File: config.mk
export PLATFORM = asap7
export DESIGN_NAME = dc_blocker_mc
export DESIGN_NICKNAME = d
export VERILOG_FILES = /design/src/rtl/dc_blocker_pkg.sv /design/src/rtl/dc_blocker_state_ram.sv /design/src/rtl/dc_blocker_mc.sv
export SDC_FILE = /design/constraint.sdc
export NUM_CORES = 2
export LEC_CHECK = 0
export ABC_AREA = 1
export BUFFER_PORTS_ARGS = -buffer_cell BUFx2_ASAP7_75t_R
export CAP_MARGIN = 20
export CORE_MARGIN = 1.2
export CORE_UTILIZATION = 25
export CORNER = TC
export CTS_CLUSTER_DIAMETER = 8
export DETAILED_ROUTE_END_ITERATION = 10
export HOLD_SLACK_MARGIN = 3.0
export PLACE_DENSITY = 0.48
export SYNTH_ARGS = -nofsm -noshare
export SYNTH_HDL_FRONTEND = slang
export SYNTH_SLANG_ARGS = --single-unit
File: constraint.sdc
# times in ps, capacitances in fF
create_clock -name clk -period 2000 [get_ports clk]
set_clock_uncertainty 20 [all_clocks]
set_input_delay 400 -clock clk [delete_from_list [all_inputs] [get_ports clk]]
set_output_delay 400 -clock clk [all_outputs]
set_load 2 [all_outputs]
File: src/rtl/dc_blocker_pkg.sv
`default_nettype none
// +----------------------------------------------------------------------------+
// | Module      : dc_blocker_pkg                                               |
// | Description : Shared types and helpers for the multi-channel DC blocker:   |
// |               FSM state encoding, signed saturation, and a constant-time   |
// |               helper that turns a real alpha into its fixed-point code.    |
// | Revision    : 1.0 - initial release                                        |
// +----------------------------------------------------------------------------+
package dc_blocker_pkg;

   typedef enum logic [1:0] {
      IDLE   = 2'd0,
      MULT   = 2'd1,
      UPDATE = 2'd2
   } states_t;

   // Clamp a signed value into the two's complement range of 'width' bits.
   // Width is always a constant at the call site, so the bounds fold away.
   function automatic logic signed [63:0] sat_signed(input logic signed [63:0] value,
                                                     input int                 width);
      logic signed [63:0] hi;
      logic signed [63:0] lo;
      hi = (64'sd1 <<< (width - 1)) - 64'sd1;
      lo = -(64'sd1 <<< (width - 1));
      if (value > hi) begin
         return hi;
      end else if (value < lo) begin
         return lo;
      end else begin
         return value;
      end
   endfunction

   // Alpha code for an unsigned Q0.(internal_dw-1) coefficient, rounded to
   // nearest. Intended for elaboration-time use by instantiating levels.
   function automatic logic [63:0] alpha_from_real(input real a, input int internal_dw);
      real scaled;
      scaled = a * (2.0 ** (internal_dw - 1)) + 0.5;
      return 64'($rtoi(scaled));
   endfunction

endpackage
`default_nettype wire

File: src/rtl/dc_blocker_state_ram.sv
`default_nettype none
// +----------------------------------------------------------------------------+
// | Module      : dc_blocker_state_ram                                         |
// | Description : Per-channel x[n-1] / y[n-1] register file. One asynchronous |
// |               read port, one write port, synchronous clear of all entries. |
// | Ports       : clk, rst      - clock, async active-high reset               |
// |               clear_i       - zero every entry at the next edge (wins      |
// |                               over a write in the same cycle)              |
// |               rd_ch_i       - read channel; rd_x_o / rd_y_o combinational  |
// |               wr_en_i, wr_ch_i, wr_x_i, wr_y_i - write port                |
// | Revision    : 1.0 - initial release                                        |
// +----------------------------------------------------------------------------+
module dc_blocker_state_ram #(
   parameter int NUM_CH = 4,
   parameter int CH_W   = 2,
   parameter int DW     = 21
) (
   input  logic                 clk,
   input  logic                 rst,
   input  logic                 clear_i,
   input  logic [CH_W-1:0]      rd_ch_i,
   output logic signed [DW-1:0] rd_x_o,
   output logic signed [DW-1:0] rd_y_o,
   input  logic                 wr_en_i,
   input  logic [CH_W-1:0]      wr_ch_i,
   input  logic signed [DW-1:0] wr_x_i,
   input  logic signed [DW-1:0] wr_y_i
);

   logic signed [DW-1:0] x_prev_q [NUM_CH];
   logic signed [DW-1:0] x_prev_d [NUM_CH];
   logic signed [DW-1:0] y_prev_q [NUM_CH];
   logic signed [DW-1:0] y_prev_d [NUM_CH];

   always_comb begin
      for (int i = 0; i < NUM_CH; i++) begin
         x_prev_d[i] = x_prev_q[i];
         y_prev_d[i] = y_prev_q[i];
         if (clear_i) begin
            x_prev_d[i] = '0;
            y_prev_d[i] = '0;
         end else if (wr_en_i && (wr_ch_i == CH_W'(i))) begin
            x_prev_d[i] = wr_x_i;
            y_prev_d[i] = wr_y_i;
         end
      end
   end

   always_ff @(posedge clk or posedge rst) begin
      if (rst) begin
         for (int i = 0; i < NUM_CH; i++) begin
            x_prev_q[i] <= '0;
            y_prev_q[i] <= '0;
         end
      end else begin
         for (int i = 0; i < NUM_CH; i++) begin
            x_prev_q[i] <= x_prev_d[i];
            y_prev_q[i] <= y_prev_d[i];
         end
      end
   end

   // Unpopulated tag codes (NUM_CH not a power of two) read as zero.
   always_comb begin
      rd_x_o = '0;
      rd_y_o = '0;
      for (int i = 0; i < NUM_CH; i++) begin
         if (rd_ch_i == CH_W'(i)) begin
            rd_x_o = x_prev_q[i];
            rd_y_o = y_prev_q[i];
         end
      end
   end

endmodule
`default_nettype wire

File: src/rtl/dc_blocker_mc.sv
`default_nettype none
// +----------------------------------------------------------------------------+
// | Module      : dc_blocker_mc                                                |
// | Description : Time-multiplexed DC blocking filter                          |
// |               y[n] = x[n] - x[n-1] + alpha*y[n-1], one datapath shared by  |
// |               NUM_CH channels. One sample in flight, 3 cycles per sample,  |
// |               valid_o two cycles after the accepting edge.                 |
// | Ports       : clk, rst         - clock, async active-high reset            |
// |               data_i, ch_i, valid_i, ready_o, en_i - sample input          |
// |               bypass_i, alpha_i - per-sample controls, sampled at accept   |
// |               clear_i          - zero all channel state, abort in-flight   |
// |               valid_o, ch_o, data_o - output strobe, tag, signed sample    |
// | Revision    : 1.0 - initial release                                        |
// +----------------------------------------------------------------------------+
module dc_blocker_mc
   import dc_blocker_pkg::*;
#(
   parameter int  INPUT_DW           = 12,
   parameter int  INTERNAL_FRAC_BITS = 8,
   parameter int  OUTPUT_FRAC_BITS   = 4,
   parameter int  NUM_CH             = 4,
   parameter int  INPUT_SIGNED       = 0,
   localparam int INTERNAL_DW        = INPUT_DW + INTERNAL_FRAC_BITS + 1,
   localparam int OUTPUT_DW          = INPUT_DW + OUTPUT_FRAC_BITS + 1,
   localparam int CH_W               = (NUM_CH > 1) ? $clog2(NUM_CH) : 1
) (
   input  logic                        clk,
   input  logic                        rst,
   input  logic [INPUT_DW-1:0]         data_i,
   input  logic [CH_W-1:0]             ch_i,
   input  logic                        valid_i,
   output logic                        ready_o,
   input  logic                        en_i,
   input  logic                        bypass_i,
   input  logic                        clear_i,
   input  logic [INTERNAL_DW-1:0]      alpha_i,
   output logic                        valid_o,
   output logic [CH_W-1:0]             ch_o,
   output logic signed [OUTPUT_DW-1:0] data_o
);

   localparam int OUT_SHIFT = INTERNAL_FRAC_BITS - OUTPUT_FRAC_BITS;
   // p and the pre-saturation sum carry two guard bits: alpha may approach 2.0,
   // so |p| can reach twice the state magnitude.
   localparam int P_W       = INTERNAL_DW + 2;
   localparam int SUM_W     = INTERNAL_DW + 2;
   localparam int PROD_W    = 2 * INTERNAL_DW + 1;
   localparam logic [CH_W:0] NUM_CH_EXT = (CH_W + 1)'(NUM_CH);

   states_t                       state_q, state_d;
   logic signed [INTERNAL_DW-1:0] x_q, x_d;
   logic [CH_W-1:0]               ch_q, ch_d;
   logic                          byp_q, byp_d;
   logic [INTERNAL_DW-1:0]        alpha_q, alpha_d;
   logic signed [P_W-1:0]         p_q, p_d;
   logic                          valid_o_q, valid_o_d;
   logic signed [OUTPUT_DW-1:0]   data_o_q, data_o_d;
   logic [CH_W-1:0]               ch_o_q, ch_o_d;

   logic                          sign_bit;
   logic signed [INTERNAL_DW-1:0] x_ext;
   logic                          ch_in_range;
   logic                          accept;
   logic signed [INTERNAL_DW-1:0] rd_x;
   logic signed [INTERNAL_DW-1:0] rd_y;
   logic signed [PROD_W-1:0]      prod;
   logic signed [SUM_W-1:0]       sum;
   logic signed [INTERNAL_DW-1:0] y_sat;
   logic signed [OUTPUT_DW-1:0]   y_out;
   logic signed [OUTPUT_DW-1:0]   x_out;
   logic                          wr_en;

   // Input lands with INTERNAL_FRAC_BITS of fraction and one sign bit on top;
   // unsigned samples get a zero sign so they stay non-negative.
   assign sign_bit    = (INPUT_SIGNED != 0) ? data_i[INPUT_DW-1] : 1'b0;
   assign x_ext       = INTERNAL_DW'($signed({sign_bit, data_i})) <<< INTERNAL_FRAC_BITS;
   assign ch_in_range = ({1'b0, ch_i} < NUM_CH_EXT);

   assign ready_o = (state_q == IDLE) && !clear_i;
   assign accept  = valid_i && en_i && ready_o;

   // alpha is unsigned, so a zero MSB is prepended before the signed multiply.
   assign prod  = PROD_W'(rd_y) * PROD_W'($signed({1'b0, alpha_q}));
   assign sum   = SUM_W'(x_q) - SUM_W'(rd_x) + SUM_W'(p_q);
   assign y_sat = INTERNAL_DW'(sat_signed(64'(sum), INTERNAL_DW));
   assign y_out = OUTPUT_DW'(y_sat >>> OUT_SHIFT);
   assign x_out = OUTPUT_DW'(x_q >>> OUT_SHIFT);

   always_comb begin
      state_d   = state_q;
      x_d       = x_q;
      ch_d      = ch_q;
      byp_d     = byp_q;
      alpha_d   = alpha_q;
      p_d       = p_q;
      valid_o_d = 1'b0;
      data_o_d  = data_o_q;
      ch_o_d    = ch_o_q;
      wr_en     = 1'b0;

      unique case (state_q)
         IDLE: begin
            if (accept) begin
               x_d     = x_ext;
               ch_d    = ch_i;
               // A tag with no backing state is forced through the bypass path.
               byp_d   = bypass_i || !ch_in_range;
               alpha_d = alpha_i;
               state_d = MULT;
            end
         end
         MULT: begin
            p_d     = P_W'(prod >>> (INTERNAL_DW - 1));
            state_d = UPDATE;
         end
         UPDATE: begin
            wr_en     = !byp_q;
            data_o_d  = byp_q ? x_out : y_out;
            ch_o_d    = ch_q;
            valid_o_d = 1'b1;
            state_d   = IDLE;
         end
         default: begin
            state_d = IDLE;
         end
      endcase

      // Clear aborts the in-flight sample; the output registers keep their
      // last published value.
      if (clear_i) begin
         state_d   = IDLE;
         valid_o_d = 1'b0;
         wr_en     = 1'b0;
         data_o_d  = data_o_q;
         ch_o_d    = ch_o_q;
      end
   end

   always_ff @(posedge clk or posedge rst) begin
      if (rst) begin
         state_q   <= IDLE;
         x_q       <= '0;
         ch_q      <= '0;
         byp_q     <= 1'b0;
         alpha_q   <= '0;
         p_q       <= '0;
         valid_o_q <= 1'b0;
         data_o_q  <= '0;
         ch_o_q    <= '0;
      end else begin
         state_q   <= state_d;
         x_q       <= x_d;
         ch_q      <= ch_d;
         byp_q     <= byp_d;
         alpha_q   <= alpha_d;
         p_q       <= p_d;
         valid_o_q <= valid_o_d;
         data_o_q  <= data_o_d;
         ch_o_q    <= ch_o_d;
      end
   end

   assign valid_o = valid_o_q;
   assign data_o  = data_o_q;
   assign ch_o    = ch_o_q;

   dc_blocker_state_ram #(
      .NUM_CH (NUM_CH),
      .CH_W   (CH_W),
      .DW     (INTERNAL_DW)
   ) u_state_ram (
      .clk     (clk),
      .rst     (rst),
      .clear_i (clear_i),
      .rd_ch_i (ch_q),
      .rd_x_o  (rd_x),
      .rd_y_o  (rd_y),
      .wr_en_i (wr_en),
      .wr_ch_i (ch_q),
      .wr_x_i  (x_q),
      .wr_y_i  (y_sat)
   );

endmodule
`default_nettype wire
File: asap7_excerpts/config.mk
# Excerpt of asap7/config.mk
# The design's config.mk overrides what is set with ?=.
export DONT_USE_CELLS          = *x1p*_ASAP7* *xp*_ASAP7*
export DONT_USE_CELLS          += SDF* ICG*
export PLACE_DENSITY ?= 0.60
export MIN_ROUTING_LAYER       ?= M2
export MIN_CLK_ROUTING_LAYER   ?= M4
export MAX_ROUTING_LAYER       ?= M7
File: asap7_excerpts/tech.lef
# Excerpt of asap7/lef/asap7_tech_1x_201209.lef
LAYER M1
  TYPE ROUTING ;
  DIRECTION VERTICAL ;
  PITCH 0.036 ;
  WIDTH 0.018 ;
END M1
LAYER M2
  TYPE ROUTING ;
  DIRECTION HORIZONTAL ;
  WIDTH 0.018 ;
  PITCH 0.045 0.036 ;
END M2
LAYER M3
  TYPE ROUTING ;
  DIRECTION VERTICAL ;
  PITCH 0.036 ;
  WIDTH 0.018 ;
END M3
LAYER M4
  TYPE ROUTING ;
  DIRECTION HORIZONTAL ;
  PITCH 0.048 ;
  WIDTH 0.024 ;
END M4
LAYER M5
  TYPE ROUTING ;
  DIRECTION VERTICAL ;
  PITCH 0.048 ;
  WIDTH 0.024 ;
END M5
LAYER M6
  TYPE ROUTING ;
  DIRECTION HORIZONTAL ;
  PITCH 0.064 ;
  WIDTH 0.032 ;
END M6
LAYER M7
  TYPE ROUTING ;
  DIRECTION VERTICAL ;
  PITCH 0.064 ;
  WIDTH 0.032 ;
  TYPE ROUTING ;
  DIRECTION VERTICAL ;
END M7
# Excerpt of asap7/lef/asap7sc7p5t_28_R_1x_220121a.lef
SITE asap7sc7p5t
  CLASS CORE ;
  SIZE 0.054 BY 0.270 ;
END asap7sc7p5t
File: asap7_excerpts/setRC.tcl
# Excerpt of asap7/setRC.tcl
# Resistance in kohm and capacitance in fF, per um of wire. Final timing uses extracted values instead.
set_layer_rc -layer M2 -resistance 4.62311E-02 -capacitance 1.84542E-01
set_layer_rc -layer M3 -resistance 3.63251E-02 -capacitance 1.53955E-01
set_layer_rc -layer M4 -resistance 2.03083E-02 -capacitance 1.89434E-01
set_layer_rc -layer M5 -resistance 1.93005E-02 -capacitance 1.71593E-01
set_layer_rc -layer M6 -resistance 1.18619E-02 -capacitance 1.76146E-01
set_layer_rc -layer M7 -resistance 1.25311E-02 -capacitance 1.47030E-01
set_wire_rc -signal -resistance 3.23151E-02 -capacitance 1.73323E-01
set_wire_rc -clock -resistance 5.13971E-02 -capacitance 1.44549E-01
File: asap7_excerpts/cells.lib
/* Parts of the Liberty data used for synthesis and timing (excerpt, values as in the source). It
   holds, for a selection of cell families, the type with the most total area after synthesis. Some
   cells of the worst setup path after synthesis are included. Delay tables are given for some arcs
   of that path. Where several tables fit an arc's edges, the slowest sets its delay; tables that
   set no delay on this path are left out. All files have the units and conditions of the first.
   Everything else is left out. */
/* asap7/lib/NLDM/asap7sc7p5t_AO_RVT_TT_nldm_211120.lib.gz */
library (asap7sc7p5t_AO_RVT_TT_nldm_211120) {
  delay_model : table_lookup;
  capacitive_load_unit (1,ff);
  leakage_power_unit : "1pW";
  time_unit : "1ps";
  voltage_unit : "1V";
  input_threshold_pct_fall : 50;
  input_threshold_pct_rise : 50;
  nom_temperature : 25;
  nom_voltage : 0.7;
  output_threshold_pct_fall : 50;
  output_threshold_pct_rise : 50;
  slew_lower_threshold_pct_fall : 10;
  slew_lower_threshold_pct_rise : 10;
  slew_upper_threshold_pct_fall : 90;
  slew_upper_threshold_pct_rise : 90;
  operating_conditions (PVT_0P7V_25C) {
    process : 1;
    temperature : 25;
    voltage : 0.7;
  }
  lu_table_template (delay_template_7x7_x1) {
    variable_1 : input_net_transition;
    variable_2 : total_output_net_capacitance;
  }
  cell (AO21x1_ASAP7_75t_R) {
    area : 0.08748;
    leakage_power () {
      value : 121.333;
    }
    pin (Y) {
      direction : output;
      function : "(A1 * A2) + (B)";
      max_capacitance : 46.08;
    }
    pin (A1) {
      direction : input;
      capacitance : 0.556025;
    }
    pin (A2) {
      direction : input;
      capacitance : 0.57002;
    }
    pin (B) {
      direction : input;
      capacitance : 0.570737;
    }
  }
  cell (AOI22x1_ASAP7_75t_R) {
    area : 0.1458;
    pin (Y) {
      direction : output;
      function : "(!A1 * !B1) + (!A1 * !B2) + (!A2 * !B1) + (!A2 * !B2)";
      max_capacitance : 46.08;
      timing () {
        related_pin : "B1";
        timing_sense : negative_unate;
        timing_type : combinational;
        when : "(!A1 * A2 * B2)";
        cell_rise (delay_template_7x7_x1) {
          index_1 ("5, 10, 20, 40, 80, 160, 320");
          index_2 ("0.72, 1.44, 2.88, 5.76, 11.52, 23.04, 46.08");
          values ( \
            "12.5369, 15.367, 20.9742, 32.1341, 54.4161, 98.921, 187.872", \
            "13.9653, 16.807, 22.4304, 33.6163, 55.8895, 100.389, 189.344", \
            "16.6124, 19.5234, 25.144, 36.3666, 58.6701, 103.122, 192.072", \
            "20.7776, 24.1448, 30.409, 41.6455, 64.0026, 108.611, 197.509", \
            "26.5023, 30.847, 38.2892, 51.5829, 74.8938, 119.463, 208.368", \
            "34.5226, 40.1649, 49.9238, 66.4103, 93.8982, 141.114, 230.361", \
            "46.2066, 53.2686, 66.1141, 87.4171, 121.917, 178.42, 273.676" \
          );
        }
      }
    }
    pin (A1) {
      direction : input;
      capacitance : 1.07125;
    }
    pin (A2) {
      direction : input;
      capacitance : 1.20547;
    }
    pin (B1) {
      direction : input;
      capacitance : 0.977455;
    }
    pin (B2) {
      direction : input;
      capacitance : 1.12135;
    }
  }
}
/* asap7/lib/NLDM/asap7sc7p5t_INVBUF_RVT_TT_nldm_220122.lib.gz */
library (asap7sc7p5t_INVBUF_RVT_TT_nldm_211120) {
  cell (INVx1_ASAP7_75t_R) {
    area : 0.04374;
    leakage_power () {
      value : 51.1588;
    }
    pin (Y) {
      direction : output;
      function : "!A";
      max_capacitance : 46.08;
    }
    pin (A) {
      direction : input;
      capacitance : 0.619928;
    }
  }
}
/* asap7/lib/NLDM/asap7sc7p5t_OA_RVT_TT_nldm_211120.lib.gz */
library (asap7sc7p5t_OA_RVT_TT_nldm_211120) {
  lu_table_template (delay_template_7x7_x1) {
    variable_1 : input_net_transition;
    variable_2 : total_output_net_capacitance;
  }
  cell (OAI21x1_ASAP7_75t_R) {
    area : 0.11664;
    pin (Y) {
      direction : output;
      function : "(!A1 * !A2) + (!B)";
      max_capacitance : 46.08;
      timing () {
        related_pin : "A2";
        timing_sense : negative_unate;
        timing_type : combinational;
        cell_rise (delay_template_7x7_x1) {
          index_1 ("5, 10, 20, 40, 80, 160, 320");
          index_2 ("0.72, 1.44, 2.88, 5.76, 11.52, 23.04, 46.08");
          values ( \
            "10.3322, 13.1683, 18.7966, 29.9517, 52.2451, 96.7766, 185.788", \
            "11.6909, 14.5349, 20.1832, 31.3675, 53.6559, 98.1501, 187.188", \
            "14.1583, 17.2087, 22.8561, 34.0502, 56.3046, 100.952, 189.98", \
            "17.7709, 21.4119, 27.9083, 39.3948, 61.8334, 106.403, 195.057", \
            "22.9054, 27.3503, 35.5232, 49.1045, 72.5953, 117.166, 206.036", \
            "29.9966, 36.0839, 46.4939, 63.1631, 91.4179, 138.746, 228.205", \
            "40.5997, 48.6266, 61.9226, 83.4973, 119.041, 175.968, 270.975" \
          );
        }
      }
    }
    pin (A1) {
      direction : input;
      capacitance : 1.1124;
    }
    pin (A2) {
      direction : input;
      capacitance : 0.952497;
    }
    pin (B) {
      direction : input;
      capacitance : 1.25069;
    }
  }
}
/* asap7/lib/NLDM/asap7sc7p5t_SEQ_RVT_TT_nldm_220123.lib */
library (asap7sc7p5t_SEQ_RVT_TT_nldm_220123) {
  cell (DFFASRHQNx1_ASAP7_75t_R) {
    area : 0.37908;
    leakage_power () {
      value : 288.555;
    }
    pin (QN) {
      direction : output;
      function : "IQN";
      max_capacitance : 46.08;
    }
    pin (CLK) {
      direction : input;
      capacitance : 0.462899;
    }
    pin (D) {
      direction : input;
      capacitance : 0.561679;
    }
    pin (RESETN) {
      direction : input;
      capacitance : 0.73979;
    }
    pin (SETN) {
      direction : input;
      capacitance : 1.07945;
    }
    ff (IQN,IQNN) {
      clear : "!SETN";
      clocked_on : "CLK";
      next_state : "!D";
      preset : "!RESETN";
    }
  }
}
/* asap7/lib/NLDM/asap7sc7p5t_SIMPLE_RVT_TT_nldm_211120.lib.gz */
library (asap7sc7p5t_SIMPLE_RVT_TT_nldm_211120) {
  lu_table_template (delay_template_7x7_x1) {
    variable_1 : input_net_transition;
    variable_2 : total_output_net_capacitance;
  }
  cell (FAx1_ASAP7_75t_R) {
    area : 0.20412;
    leakage_power () {
      value : 212.189;
    }
    pin (CON) {
      direction : output;
      function : "(!A * !B) + (!A * !CI) + (!B * !CI)";
      max_capacitance : 46.08;
      timing () {
        related_pin : "B";
        timing_sense : negative_unate;
        timing_type : combinational;
        when : "(!A * CI)";
        cell_rise (delay_template_7x7_x1) {
          index_1 ("5, 10, 20, 40, 80, 160, 320");
          index_2 ("0.72, 1.44, 2.88, 5.76, 11.52, 23.04, 46.08");
          values ( \
            "20.7294, 26.5292, 37.8687, 60.2859, 104.902, 193.974, 371.953", \
            "22.0323, 27.8644, 39.2851, 61.7625, 106.419, 195.523, 373.518", \
            "25.1712, 31.0582, 42.4856, 65.0766, 109.92, 198.8, 376.758", \
            "31.3969, 37.3889, 48.8179, 71.462, 115.987, 204.983, 383.017", \
            "40.8673, 48.7859, 62.1696, 84.9943, 129.449, 218.753, 396.811", \
            "53.9354, 64.2032, 82.0379, 110.416, 156.685, 245.6, 424.186", \
            "71.8345, 85.1595, 108.977, 146.849, 206.758, 299.772, 477.498" \
          );
        }
      }
    }
    pin (SN) {
      direction : output;
      function : "(A * B * !CI) + (A * !B * CI) + (!A * B * CI) + (!A * !B * !CI)";
      max_capacitance : 46.08;
    }
    pin (A) {
      direction : input;
      capacitance : 1.82696;
    }
    pin (B) {
      direction : input;
      capacitance : 1.99671;
    }
    pin (CI) {
      direction : input;
      capacitance : 1.49446;
    }
  }
  cell (NOR2x1_ASAP7_75t_R) {
    area : 0.08748;
    leakage_power () {
      value : 82.0628;
    }
    pin (Y) {
      direction : output;
      function : "(!A * !B)";
      max_capacitance : 46.08;
    }
    pin (A) {
      direction : input;
      capacitance : 1.00136;
    }
    pin (B) {
      direction : input;
      capacitance : 1.01718;
    }
  }
}
* Word level (Yosys, flattened, before mapping)
Index checks and enable logic that the tools add are counted.
** Operators by class
- $add $sub $neg :: 2
- $mul :: 1
- Order comparisons :: 2
- Equality and inequality tests :: 6
- Multiplexer cells :: 34
- Bitwise logic cells :: 1
- Reduce and logical (&&, ||, !) cells :: 17
** Operator list (number)
- 21-bit two-way mux :: 26
- 21-bit by 22-bit multiplier with 43-bit output :: 1
- 22-bit by 23-bit adder with 23-bit output :: 1
- 23-bit by 21-bit > comparator with 1-bit output (second input constant) :: 1
- 23-bit by 21-bit < comparator with 1-bit output (second input constant) :: 1
- 21-bit by 21-bit subtractor with 22-bit output :: 1
- 17-bit two-way mux :: 1
- 2-bit nonzero test :: 4
- 1-bit logical AND :: 7
- 2-bit equality test (second input constant) :: 3
- 2-bit by 1-bit equality test with 1-bit output (second input constant) :: 2
- 2-bit zero test :: 2
- 1-bit two-way mux :: 4
- 2-bit two-way mux :: 2
- 2-bit case mux with 2 select lines :: 1
- 2-bit AND reduction :: 2
- 3-bit inequality test (second input constant) :: 1
- 1-bit zero test :: 2
- 1-bit NOT :: 1
** Word-level totals
- Flip-flop bits (word level) :: 249
- Input bits :: 41
- Output and inout bits :: 21
- Word-level logic and storage cells :: 80

* Longest topological paths before layout
- Depth in word-level cells :: 12
- Mapped depth :: 36
- Depth with buffers taken out :: 32

* By module
A second synthesis with hierarchy kept.
** Second synthesis, totals
- Cells, all modules :: 3601
- Area, all modules :: 423.666 um^2
** By module, submodules not included
- dc_blocker_mc :: times used 1, cells each 2639, area each 285.185 um^2, sequential area each 30.705 um^2
- dc_blocker_state_ram :: times used 1, cells each 962, area each 138.481 um^2, sequential area each 63.685 um^2

* Worst setup path after synthesis
OpenSTA, ideal clock, no wires.
- Kind :: reg2reg
- Start :: reg ch_q[1]
- End :: reg p_q[17]
- Library setup time :: 24.7 ps
- Arrival :: 1048.7 ps
- Data required time :: 1955.3 ps
- Setup slack :: 906.6 ps
- Cell stages (with the launch flop) :: 36
- Buffers on the path :: 4
- Clock period less this slack :: 1093.4 ps
- Cell sequence :: DFFASRHQNx1 BUFx12f AND2x4 BUFx2 AOI22x1 AND2x2 BUFx2 BUFx2 NOR2x1 FAx1 INVx1 FAx1 INVx1 FAx1 INVx1 FAx1 INVx1 FAx1 INVx1 FAx1 FAx1 INVx1 NOR2x1 NOR2x1 AND2x2 AND3x1 INVx1 OR3x1 NOR2x1 OAI21x1 AOI21x1 INVx1 AO21x2 OAI21x1 XOR2x2 AOI21x1
** Between the ends
- Cells in the longest elaborated chain, start to end :: 6
- Elaborated cells between the ends (all ways) :: 9
- Classes of those cells :: mul (1); eq/ne (3); mux (4); reduce/logical (1)
** Ends and longest elaborated chain
- start, declared :: line dc_blocker_mc.sv:52 : logic [CH_W-1:0] ch_q, ch_d;
- start signal, assigned :: line dc_blocker_mc.sv:153 : ch_q <= ch_d;
- 2-bit zero test :: line dc_blocker_state_ram.sv:68 : if (rd_ch_i == CH_W'(i)) begin
- 21-bit two-way mux (3 in a row) :: line dc_blocker_state_ram.sv:68
- 21-bit two-way mux (*) :: line dc_blocker_state_ram.sv:68
- 21-bit by 22-bit multiplier with 43-bit output (*) :: line dc_blocker_mc.sv:83 : assign prod = PROD_W'(rd_y) * PROD_W'($signed({1'b0, alpha_q}));
- end signal, assigned :: line dc_blocker_mc.sv:156 : p_q <= p_d;
- end, declared :: line dc_blocker_mc.sv:55 : logic signed [P_W-1:0] p_q, p_d;
Every way passes the cells marked *; elsewhere a longest branch is shown, timed or not.
A chain may end at the register's enable or synchronous reset.

* Worst setup path after layout
- Start :: reg ch_q[0]
- End :: reg p_q[20]
The elaborated chain is that of the path after synthesis.

* Cells and area after synthesis, for the excerpt's cell types
** Instances and area
- DFFASRHQNx1 :: number 213, area 80.744 um^2
- FAx1 :: number 364, area 74.300 um^2
- NOR2x1 :: number 478, area 41.815 um^2
- INVx1 :: number 805, area 35.211 um^2
- AO21x1 :: number 292, area 25.544 um^2
- OAI21x1 :: number 102, area 11.897 um^2
- AOI22x1 :: number 14, area 2.041 um^2
- other types (33) :: number 977, area 102.804 um^2
- all cells :: number 3245, area 374.356 um^2

* Slew, load and delay along the worst setup path after synthesis
OpenSTA, ideal clock, no wires.
** Launch
- Kind :: reg2reg
- Launch clock arrival :: 0.0 ps
** Arc by arc
- DFFASRHQNx1 :: pins CLK->QN, transitions rise->fall, slew at the input 0.0 ps, load 7.42 fF, cell delay 85.2 ps, output arrival 85.2 ps
- BUFx12f :: pins A->Y, transitions fall->fall, slew at the input 66.7 ps, load 10.36 fF, cell delay 35.1 ps, output arrival 120.2 ps
- AND2x4 :: pins B->Y, transitions fall->fall, slew at the input 13.6 ps, load 6.94 fF, cell delay 25.4 ps, output arrival 145.7 ps
- BUFx2 :: pins A->Y, transitions fall->fall, slew at the input 16.4 ps, load 6.31 fF, cell delay 31.7 ps, output arrival 177.3 ps
- AOI22x1 :: pins B1->Y, transitions fall->rise, slew at the input 25.5 ps, load 1.67 fF, cell delay 21.7 ps, output arrival 199.0 ps
- AND2x2 :: pins B->Y, transitions rise->rise, slew at the input 27.2 ps, load 0.53 fF, cell delay 23.6 ps, output arrival 222.7 ps
- BUFx2 :: pins A->Y, transitions rise->rise, slew at the input 8.4 ps, load 9.62 fF, cell delay 35.5 ps, output arrival 258.2 ps
- BUFx2 :: pins A->Y, transitions rise->rise, slew at the input 45.6 ps, load 10.17 fF, cell delay 47.0 ps, output arrival 305.2 ps
- NOR2x1 :: pins B->Y, transitions rise->fall, slew at the input 48.3 ps, load 2.00 fF, cell delay 23.7 ps, output arrival 328.9 ps
- FAx1 :: pins B->CON, transitions fall->rise, slew at the input 26.8 ps, load 0.62 fF, cell delay 26.5 ps, output arrival 355.4 ps
- FAx1 :: pins CON->SN, transitions rise->fall, slew at the input 35.2 ps, load 0.62 fF, cell delay 16.6 ps, output arrival 372.0 ps
- INVx1 :: pins A->Y, transitions fall->rise, slew at the input 26.1 ps, load 2.00 fF, cell delay 19.4 ps, output arrival 391.4 ps
- (+14 left out)
- AND2x2 :: pins B->Y, transitions rise->rise, slew at the input 21.9 ps, load 2.11 fF, cell delay 26.2 ps, output arrival 848.3 ps
- AND3x1 :: pins C->Y, transitions rise->rise, slew at the input 14.8 ps, load 1.19 fF, cell delay 27.6 ps, output arrival 875.9 ps
- INVx1 :: pins A->Y, transitions rise->fall, slew at the input 16.8 ps, load 0.55 fF, cell delay 8.6 ps, output arrival 884.5 ps
- OR3x1 :: pins C->Y, transitions fall->fall, slew at the input 8.6 ps, load 1.01 fF, cell delay 30.2 ps, output arrival 914.7 ps
- NOR2x1 :: pins B->Y, transitions fall->rise, slew at the input 14.4 ps, load 1.11 fF, cell delay 12.6 ps, output arrival 927.3 ps
- OAI21x1 :: pins A1->Y, transitions rise->fall, slew at the input 16.4 ps, load 1.92 fF, cell delay 13.7 ps, output arrival 941.1 ps
- AOI21x1 :: pins A2->Y, transitions fall->rise, slew at the input 17.8 ps, load 1.21 fF, cell delay 15.6 ps, output arrival 956.7 ps
- INVx1 :: pins A->Y, transitions rise->fall, slew at the input 19.5 ps, load 1.10 fF, cell delay 11.7 ps, output arrival 968.4 ps
- AO21x2 :: pins A1->Y, transitions fall->fall, slew at the input 12.4 ps, load 1.94 fF, cell delay 27.7 ps, output arrival 996.1 ps
- OAI21x1 :: pins A2->Y, transitions fall->rise, slew at the input 13.1 ps, load 0.84 fF, cell delay 12.9 ps, output arrival 1009.0 ps
- XOR2x2 :: pins A->Y, transitions rise->fall, slew at the input 16.7 ps, load 0.96 fF, cell delay 28.6 ps, output arrival 1037.6 ps
- AOI21x1 :: pins A2->Y, transitions fall->rise, slew at the input 10.3 ps, load 0.56 fF, cell delay 11.1 ps, output arrival 1048.7 ps
** At the end point
- Arrival :: 1048.7 ps
- Data required time :: 1955.3 ps
- Setup slack :: 906.6 ps

==> results.json <==
{
  "fill_cells": 6999,
  "startpoint_type": "flip-flop",
  "use_m2": 0.177,
  "fin_nets": 3837,
  "cap_violations": 0,
  "drt_iter0_markers": 606,
  "tightest_slew_ps": 252,
  "r2r_start": "ch_q[0]",
  "grt_pass1_vias": 23800,
  "grt_usage": 0.0682,
  "synth-simple-area-share": 0.231,
  "synth_xor_area_frac": 0.0710,
  "cts_setup_buffers": 0,
  "cts_buffers": 24,
  "core_region_area_sq_um": 1480,
  "status": "complete, no violations",
  "cts.sinks": 213,
  "slowest_delay_ps": 144,
  "wl_m4_microns": 786,
  "grt_max_degree": 83,
  "pin_count": 62,
  "vias": 26000,
  "dpl.hpwl_microns": 7400,
  "worstSkewPairLatency_ps": 103,
  "cts_tree": "built",
  "start_util": 0.253,
  "clockBufferDepth": 3,
  "layout_worst_path_cycle_share": 0.673,
  "synth_comb_area_leader": "simple AND/OR/NAND/NOR gates",
  "port_buffers": 61,
  "ctsHoldBuffers": 0,
  "cts_resized": 0,
  "cts.clk_slew.worst_paths_ps": 15,
  "use_m3": 0.135,
  "synthArstFlopShare": 1.00,
  "ys.flop_type": "DFFASRHQNx1",
  "synth_cell_types": 40,
  "finalSetupTns_ps": 0,
  "drc_errors": 0,
  "timing.fmax_mhz": 743,
  "final-hold-violation-count": 0,
  "htree_num_levels": 1,
  "final_common_cell": "INVx1",
  "synth_area_sq_um": 374,
  "grt_overflow": 0,
  "synth.yosys.warnings": 1,
  "reg2reg_to": "p_q[20]",
  "critPathKind": "reg2reg",
  "finalMaxSlewViolations": 0,
  "reg2regPathDepth": 27,
  "maxSlewHeadroom": 0.211,
  "place.gp.congestion": 0.583,
  "wl_m3_microns": 4590,
  "rrSetupSlack_ps": 653,
  "wl_m2_microns": 4140,
  "syn_to_final_growth_pct": 7.47,
  "crit_path_top_delay_cell": "DFFASRHQNx1",
  "cts_root_buf": "BUFx8",
  "via_per_inst": 6.83,
  "synth.avg_cell_area_sq_um": 0.115,
  "die_w_microns": 41.1,
  "synth_compound_area_frac": 0.157,
  "hold_slack_ps": 36.1,
  "num_rows": 142,
  "synthAdderAreaFrac": 0.201,
  "syn_inst": 3245,
  "grt_pass1_wl_microns": 14400,
  "hold_class": "reg2reg",
  "gr-max-usage-layer": "M2",
  "wl_microns": 9630,
  "die_area_sq_um": 1690,
  "avgRoutedWirePerCell_microns": 2.53,
  "die_h_microns": 41.1,
  "arrival_ps": 1397,
  "cp-startpoint": "ch_q[0]",
  "layout_common_cells": "INVx1 (801), NOR2x1 (478), FAx1 (364)",
  "ant_nets": 0,
  "yosysSeqAreaShare": 0.216,
  "m4_usage": 0.0133,
  "rsz0062_at_grt": "false",
  "firstDrtPassIters": 4,
  "end_kind": "flip-flop",
  "setup_viol": 0,
  "ys_ff_latch": 213,
  "drive_gt1_frac": 0.194,
  "endpoint": "p_q[20]",
  "fin_crit_ps": 1347,
  "antennaDiodeCount": 0,
  "cp_data_required_time_ps": 2050,
  "crit_path_max_fanout": 31
}
-- flip-flops by register name (all words and copies together) (netlist names) --
signal / flops
p_q: 23
valid_o: 1
ch_q: 2
data_o: 17
state_q: 2
u_state_ram.y_prev_q: 84
ch_o: 2
byp_q: 1
x_q: 12
u_state_ram.x_prev_q: 48
alpha_q: 21
-- routing by layer --
metal | part of all wire | up-vias
M6 | 0 | 0
M5 | 0.012 | 0
M4 | 0.082 | 84
M2 | 0.43 | 15700
M3 | 0.48 | 1224
M7 | 0 | -
M1 | - | 9023
-- per-stage QoR --
step	cells	instance area [sq um]	worst slack, ps	utilization
6_report	3805	402	653	0.272
5_1_grt	3805	402	576	0.272
4_1_cts	3805	402	651	0.272
3_5_place_dp	3762	390	659	0.264
3_3_place_gp	3762	390	661	0.264
2_1_floorplan	3457	384	907	-
-- cell type report --
| class | instances | area (sq um) | share of cell area |
|---|---|---|---|
| multi-input combinational | 2074 | 247 | 0.613 |
| sequential | 213 | 80.7 | 0.201 |
| inverter | 808 | 35.5 | 0.0882 |
| tap | 356 | 10.4 | 0.0258 |
| tie | 213 | 9.32 | 0.0232 |
| timing repair buffer | 98 | 7.74 | 0.0192 |
| clock buffer | 27 | 7.61 | 0.0189 |
| clock inverter | 16 | 4.27 | 0.0106 |
-- how the worst min path moves through the flow --
stage                                   startpoint                        to  cells past startpoint
after floorplan           u_state_ram.x_prev_q[76]  u_state_ram.x_prev_q[76]                      1
after global placement    u_state_ram.x_prev_q[13]  u_state_ram.x_prev_q[13]                      1
after detailed placement  u_state_ram.x_prev_q[76]  u_state_ram.x_prev_q[76]                      1
after CTS                 u_state_ram.x_prev_q[81]  u_state_ram.x_prev_q[81]                      1
after global routing      u_state_ram.x_prev_q[81]  u_state_ram.x_prev_q[81]                      1
final                     u_state_ram.x_prev_q[81]  u_state_ram.x_prev_q[81]                      1
-- cells in the mapped netlist (9+ instances only) --
cell	count	area [sq um]
INVx1	805	35.2
NOR2x1	478	41.8
FAx1	364	74.3
AO21x1	292	25.5
AND2x2	272	23.8
DFFASRHQNx1	213	80.7
BUFx2	144	10.5
XOR2x2	136	21.8
OAI21x1	102	11.9
NAND2x1	76	6.65
OR3x1	61	5.34
AOI21x1	54	6.30
AND3x1	47	4.11
OA21x2	39	3.98
XNOR2x2	20	3.21
OA22x2	18	2.62
AO22x1	17	2.23
AO32x1	15	1.75
AOI22x1	14	2.04
OR2x2	9	0.787
-- kinds of logic (layout without fill, tap and decap cells) --
logic type      after synthesis  count (layout)
compound gates              569             569
xor+xnor                    165             165
fa+ha+maj                   370             370
buf+inv                     957             949
flops                       213             213
other cells                   1             213
simple gates                970             970
-- worst max-delay path: cells and delay by family (launching register included) --
| family | cells | cell delay (ps) |
|---|---|---|
| adders and majority gates | 4 | 336 |
| DFF | 1 | 144 |
| buffers and inverters | 4 | 208 |
| and+or+nand+nor | 8 | 342 |
| AOI/OAI and AO/OA | 10 | 220 |
| xor gates and xnor gates | 1 | 27 |
Power is left out: the tool's default activity adds up to more than one toggle a clock period on the data nets, which glitch-free logic cannot reach.
